`config.mk`:
```
export PLATFORM = ihp-sg13g2
export DESIGN_NAME = dvb_plheader_mapper
export DESIGN_NICKNAME = d
export VERILOG_FILES = /design/src/rtl/dvb_plheader_mapper.sv
export SDC_FILE = /design/constraint.sdc
export NUM_CORES = 1
export LEC_CHECK = 0
export CAP_MARGIN = 25
export CORE_ASPECT_RATIO = 1.25
export CORE_MARGIN = 20
export CORE_UTILIZATION = 35
export DETAILED_ROUTE_END_ITERATION = 8
export DONT_BUFFER_PORTS = 1
export SLEW_MARGIN = 20
export SYNTH_ARGS = -nofsm -noshare
export SYNTH_HDL_FRONTEND = slang
export SYNTH_SLANG_ARGS = --single-unit
```
`constraint.sdc`:
```
create_clock -name iclk -period 2.8 [get_ports iclk]
set_input_delay 0.14 -clock iclk [delete_from_list [all_inputs] [get_ports iclk]]
set_output_delay 0.14 -clock iclk [all_outputs]
set_load 0.005 [all_outputs]
```
`src/rtl/dvb_plheader_mapper.sv`:
```
// DVB-S2 PL header mapper: 26-bit SOF plus a 64-bit PLS codeword, pi/2-BPSK mapped to 90 I/Q symbols.
// A one-deep pending buffer lets the next codeword be accepted during emission, so headers are gapless.
module dvb_plheader_mapper #(
    parameter int pTAG_W = 4,
    parameter int pDAT_W = 8,
    parameter int pAMP   = 90
) (
    input  logic                     iclk,
    input  logic                     ireset_n,
    input  logic                     iclkena,
    input  logic                     ival,
    input  logic [63:0]              idat,
    input  logic [pTAG_W-1:0]        itag,
    output logic                     ordy,
    input  logic                     ireq,
    output logic                     osop,
    output logic                     oval,
    output logic                     oeop,
    output logic signed [pDAT_W-1:0] odat_re,
    output logic signed [pDAT_W-1:0] odat_im,
    output logic [pTAG_W-1:0]        otag
);

    localparam logic [0:0]               cIDLE = 1'b0;
    localparam logic [0:0]               cRUN  = 1'b1;
    localparam logic [25:0]              cSOF  = 26'h18D2E82;
    localparam logic [6:0]               cLAST = 7'd89;
    localparam logic signed [pDAT_W-1:0] cAP   = pDAT_W'(pAMP);
    localparam logic signed [pDAT_W-1:0] cAN   = -cAP;

    logic [0:0]        state_q, state_d;
    logic [6:0]        k_q, k_d;
    logic              pend_full_q, pend_full_d;
    logic [63:0]       act_word_q, act_word_d, pend_word_q, pend_word_d;
    logic [pTAG_W-1:0] act_tag_q, act_tag_d, pend_tag_q, pend_tag_d;

    logic       acc, emit, last;
    logic [4:0] sof_idx;
    logic [5:0] wrd_idx;
    logic       ybit;

    assign ordy = ~pend_full_q;
    assign acc  = ival & ordy & iclkena;
    assign emit = (state_q == cRUN) & ireq & iclkena;
    assign last = emit & (k_q == cLAST);

    always_comb begin
        state_d     = state_q;
        k_d         = k_q;
        pend_full_d = pend_full_q;
        act_word_d  = act_word_q;
        act_tag_d   = act_tag_q;
        pend_word_d = pend_word_q;
        pend_tag_d  = pend_tag_q;
        if (state_q == cIDLE) begin
            if (acc) begin
                state_d    = cRUN;
                k_d        = '0;
                act_word_d = idat;
                act_tag_d  = itag;
            end
        end else begin
            if (emit) begin
                if (last) begin
                    k_d = '0;
                    if (pend_full_q) begin
                        act_word_d  = pend_word_q;
                        act_tag_d   = pend_tag_q;
                        pend_full_d = 1'b0;
                    end else if (acc) begin
                        act_word_d = idat;
                        act_tag_d  = itag;
                    end else begin
                        state_d = cIDLE;
                    end
                end else begin
                    k_d = k_q + 7'd1;
                end
            end
            // A word arriving on the final symbol with nothing pending goes straight to active.
            if (acc && !(last && !pend_full_q)) begin
                pend_word_d = idat;
                pend_tag_d  = itag;
                pend_full_d = 1'b1;
            end
        end
    end

    always_ff @(posedge iclk or negedge ireset_n) begin
        if (!ireset_n) begin
            state_q     <= cIDLE;
            k_q         <= '0;
            pend_full_q <= 1'b0;
        end else begin
            state_q     <= state_d;
            k_q         <= k_d;
            pend_full_q <= pend_full_d;
        end
    end

    always_ff @(posedge iclk) begin
        act_word_q  <= act_word_d;
        act_tag_q   <= act_tag_d;
        pend_word_q <= pend_word_d;
        pend_tag_q  <= pend_tag_d;
    end

    // SOF is sent MSB first, the codeword LSB first.
    assign sof_idx = 5'd25 - k_q[4:0];
    assign wrd_idx = 6'(k_q - 7'd26);
    assign ybit    = (k_q < 7'd26) ? cSOF[sof_idx] : act_word_q[wrd_idx];

    assign oval    = emit;
    assign osop    = emit & (k_q == 7'd0);
    assign oeop    = last;
    assign odat_im = !emit ? '0 : (ybit ? cAN : cAP);
    assign odat_re = !emit ? '0 : ((ybit ^ k_q[0]) ? cAN : cAP);
    assign otag    = (state_q == cRUN) ? act_tag_q : '0;

endmodule

```
==> summary.md <==
| Metric | Value |
|---|---|
| Status | `complete, but fails checks` |
| Critical path class | `reg -> out` |
| Average via count per standard cell | `5.53` |
| Antenna diodes | `0` |
| Min-delay worst type | `in -> reg` |
| Clock tree from TritonCTS | `done` |
| Final weighted congestion in routability-driven placement | `0.487` |
| Instance count after placement with tap cells included | `between 800 and 900` |
| CP Capture Type | `output pin` |
| Biggest area consumer among synthesized cells | `sg13g2_dfrbpq_1` |
| Post-CTS Setup Repair Bufs | `0` |
| Total design power | `6180 uW` |
| Overall via count from detail_route | `5,521` |
| Power density over the cells | `365 nW/um2` |
| Total buffers and inverters traversed by the critical path | `3` |
| Post-route cell area | `roughly 17,000 um2` |
| Kind of launch point of the worst setup path | `flop` |
| Minimum clock period | `2.31 ns` |
| Final Max Slew Viols | `0` |
| Unrepaired setup endpoints after global routing | `no` |
| Maximum clock path buffer count | `3` |
| Pin count of the biggest net entering global routing | `17` |
| Largest incremental delay on the critical path | `0.23 ns` |
| Peak supply drop | `about 6.3 mV` |
| Critical-path cell with the highest stage delay | `sg13g2_dfrbpq_1` |
| Placed cell areas | `14,200 um2` |
| Floorplan die area | `55,900 um2` |
| Inserted Clock Buffers | `49` |
| F_max | `roughly 0.43 GHz` |
| Port Buffer Count | `0` |
| Worst slew margin relative to its limit | `88.6%` |
| Routed length per placed instance | `~26 um` |
| First-pass GRT wire length | `39,600 um` |
| Number of tap instances | `0` |
| Number of hold violations in the final report | `0` |
| Buffer type at the clock tree root | `sg13g2_buf_8` |
| Max-fanout violation count | `1` |
| Number of top-level pins | `97` |
| Vert. Die Dim | `259 um` |
| Largest cells by area after synthesis | `sg13g2_dfrbpq_1 (53%), sg13g2_mux2_1 (11%), sg13g2_o21ai_1 (5.9%)` |
| Initial antenna violation count | `0` |
| Most used flip-flop cell after synthesis | `sg13g2_dfrbpq_1` |
| Global-route track usage on Metal2 | `16.2%` |
| Fraction of layout instances using a drive strength above 1 | `roughly 6.4%` |
| Vias in the first global route | `a little under 6,000` |
| Minimum hold slack | `0.0194 ns` |
| Clk slew on worst S/H paths | `about 0.020 ns` |
| Number of remaining DRC errors | `0` |
| Ys Warns | `1` |
| Global-route Metal3 utilization | `9.28%` |
| Clk Latency, worst-skew pair | `around 0.37 ns` |
| Wirelength, routed | `25,500 um` |
| Total congestion overflow after global routing | `0` |
| Chip width | `216 um` |
| H-tree lvl count | `5` |
| Worst path most repeated cell | `sg13g2_buf_2` |
| Placeable core region | `37,700 um2` |
| Number of detailed-routing iterations run before antenna repair | `4` |
| Number of rows created at floorplan | `57` |
| Number of different library cells in the post-synthesis netlist | `33` |
| Fin cells | `998` |
| Detailed router's first-iteration violation count | `296` |
| Maximum Capacitance Violations | `0` |
| Final setup violating endpoints | `0` |
| Proportion of synthesized chip area in sequential cells | `a little over half` |
| Worst endpoint data arrival time | `2.17 ns` |
| Grt peak-use layer | `Metal2` |
| Final-layout setup total negative slack | `0 ns` |
| Proportion of netlist area held by the largest area contributor | `52.7%` |
| Number of register bits inferred by synthesis | `145` |
| Actual slew at the worst max-slew pin | `0.285 ns` |
| Crit-path leading delay family | `simple AND/OR/NAND/NOR gates` |
| Clock tree skew after final layout | `0.0113 ns` |
| Required time at the endpoint of the critical path | `2.66 ns` |
| Top cell types by occurrence after synthesis | `sg13g2_dfrbpq_1 (145), sg13g2_o21ai_1 (87), sg13g2_nor2_1 (84)` |
| Post-synthesis area per instance | `about 19 um2` |
| Clock sink total | `145` |
| Failing checks | `max-fanout violations` |
| Gate Count Post-Synth | `723` |
| HPWL reported at the end of detailed placement | `19,500 um` |
| Crit-path max FO | `8` |
| Area added between synthesis and finish | `25.6%` |
| Leakage | `between 1 and 1.5 uW` |
| Ratio of final minimum period to clock period | `about 83%` |
| Aggregate global-route resource usage | `approximately 6.2%` |
| Remaining antenna violation count | `0` |
| Initial standard-cell utilization of the core | `between 30% and 40%` |
| Number of resized instances in the post-cts repair step | `0` |
| Cell area after synthesis | `roughly 13,000 um2` |
| Most repeated cell in the gate-level netlist after synthesis | `sg13g2_dfrbpq_1` |
| Cell-by-cell trace of the critical path | `buf_2 > buf_2 > buf_1 > and2_1 > a221oi_1 > o21ai_1 > nand2_1 > nor4_1 > a21o_1 > mux2_1` |
| Net count reported at finish | `1,058` |
| Metal4 track utilization from global routing | `0%` |
-- final cells by class --
| type | count | area [um2] |
|---|---|---|
| fill | 2247 | 20800 |
| sequential | 145 | 7100 |
| multi-input combinational | 496 | 5490 |
| timing repair buffer | 146 | 1710 |
| clock buffer | 49 | 1500 |
| tie | 138 | 1000 |
| clock inverter | 15 | 81.6 |
| inverter | 9 | 49.0 |
-- registers in the layout, summed over array words and instances (netlist names) --
signal       flops
k_q              7
state_q          1
pend_word_q     64
pend_tag_q       4
act_tag_q        4
act_word_q      64
pend_full_q      1
-- metrics by stage --
step	setup WS (ns)	util [%]
after detailed placement	0.828	37.7
after global placement	0.847	37.7
after CTS	0.473	44.9
final	0.489	44.9
after floorplan	1.28	-
after global routing	0.262	44.9
-- kinds of logic after synthesis --
| group | Yosys count | synth area share, % |
|---|---|---|
| AOI/OAI and AO/OA | 178 | 12.5 |
| muxes | 90 | 13.7 |
| DFF | 145 | 52.7 |
| buffers and inverters | 80 | 6.50 |
| and+or+nand+nor | 222 | 13.8 |
| xor gates and xnor gates | 6 | 0.646 |
| other | 2 | 0.108 |
-- per-layer routing --
metal | vias up | wire length [um]
Metal5 | - | 0
Metal4 | 0 | 241
Metal3 | 57 | 10500
Metal2 | 2444 | 14700
Metal1 | 3020 | -
-- final timing paths --
check / start / endpoint / slack, ns / depth (start not counted)
setup / recovery: k_q[1] / odat_re[3] / 0.49 / 10
hold / removal: idat[39] / act_word_q[39] / 0.02 / 2
setup reg to reg: state_q / act_word_q[47] / 0.81 / 11
hold reg to reg: act_word_q[2] / act_word_q[2] / 0.30 / 2
max in group asynchronous: ireset_n / k_q[0] / 2.22 / 2
min in group asynchronous: ireset_n / state_q / 0.28 / 1
-- layout by cell type (no fill, tap or decap), types with 3 or more instances in the layout --
| cell | count |
|---|---|
| sg13g2_nand2_1 | 15 |
| sg13g2_nand2b_1 | 9 |
| sg13g2_a22oi_1 | 8 |
| sg13g2_nor3_1 | 6 |
| sg13g2_a221oi_1 | 8 |
| sg13g2_mux2_1 | 79 |
| sg13g2_inv_1 | 24 |
| sg13g2_xor2_1 | 3 |
| sg13g2_o21ai_1 | 87 |
| sg13g2_nor2_1 | 84 |
| sg13g2_buf_2 | 11 |
| sg13g2_buf_8 | 33 |
| sg13g2_nor2b_1 | 3 |
| sg13g2_buf_1 | 65 |
| sg13g2_xnor2_1 | 3 |
| sg13g2_dlygate4sd3_1 | 69 |
| sg13g2_and2_1 | 13 |
| sg13g2_nor4_1 | 4 |
| sg13g2_dfrbpq_1 | 145 |
| sg13g2_a21oi_1 | 72 |
| sg13g2_or2_1 | 71 |
| sg13g2_buf_16 | 16 |
| sg13g2_nand3_1 | 11 |
| sg13g2_tiehi | 136 |
| sg13g2_mux4_1 | 11 |
-- power by group --
part           internal (uW)  switching (uW)
Combinational            374             373
Sequential              2920            62.2
Clock                   1710             737
-- timing repair --
item,in CTS,in global routing
hold buffers,69,0
hold endpoints to repair,143,0
endpoints found under the setup margin,0,0
(Power assumes the default switching activity.)
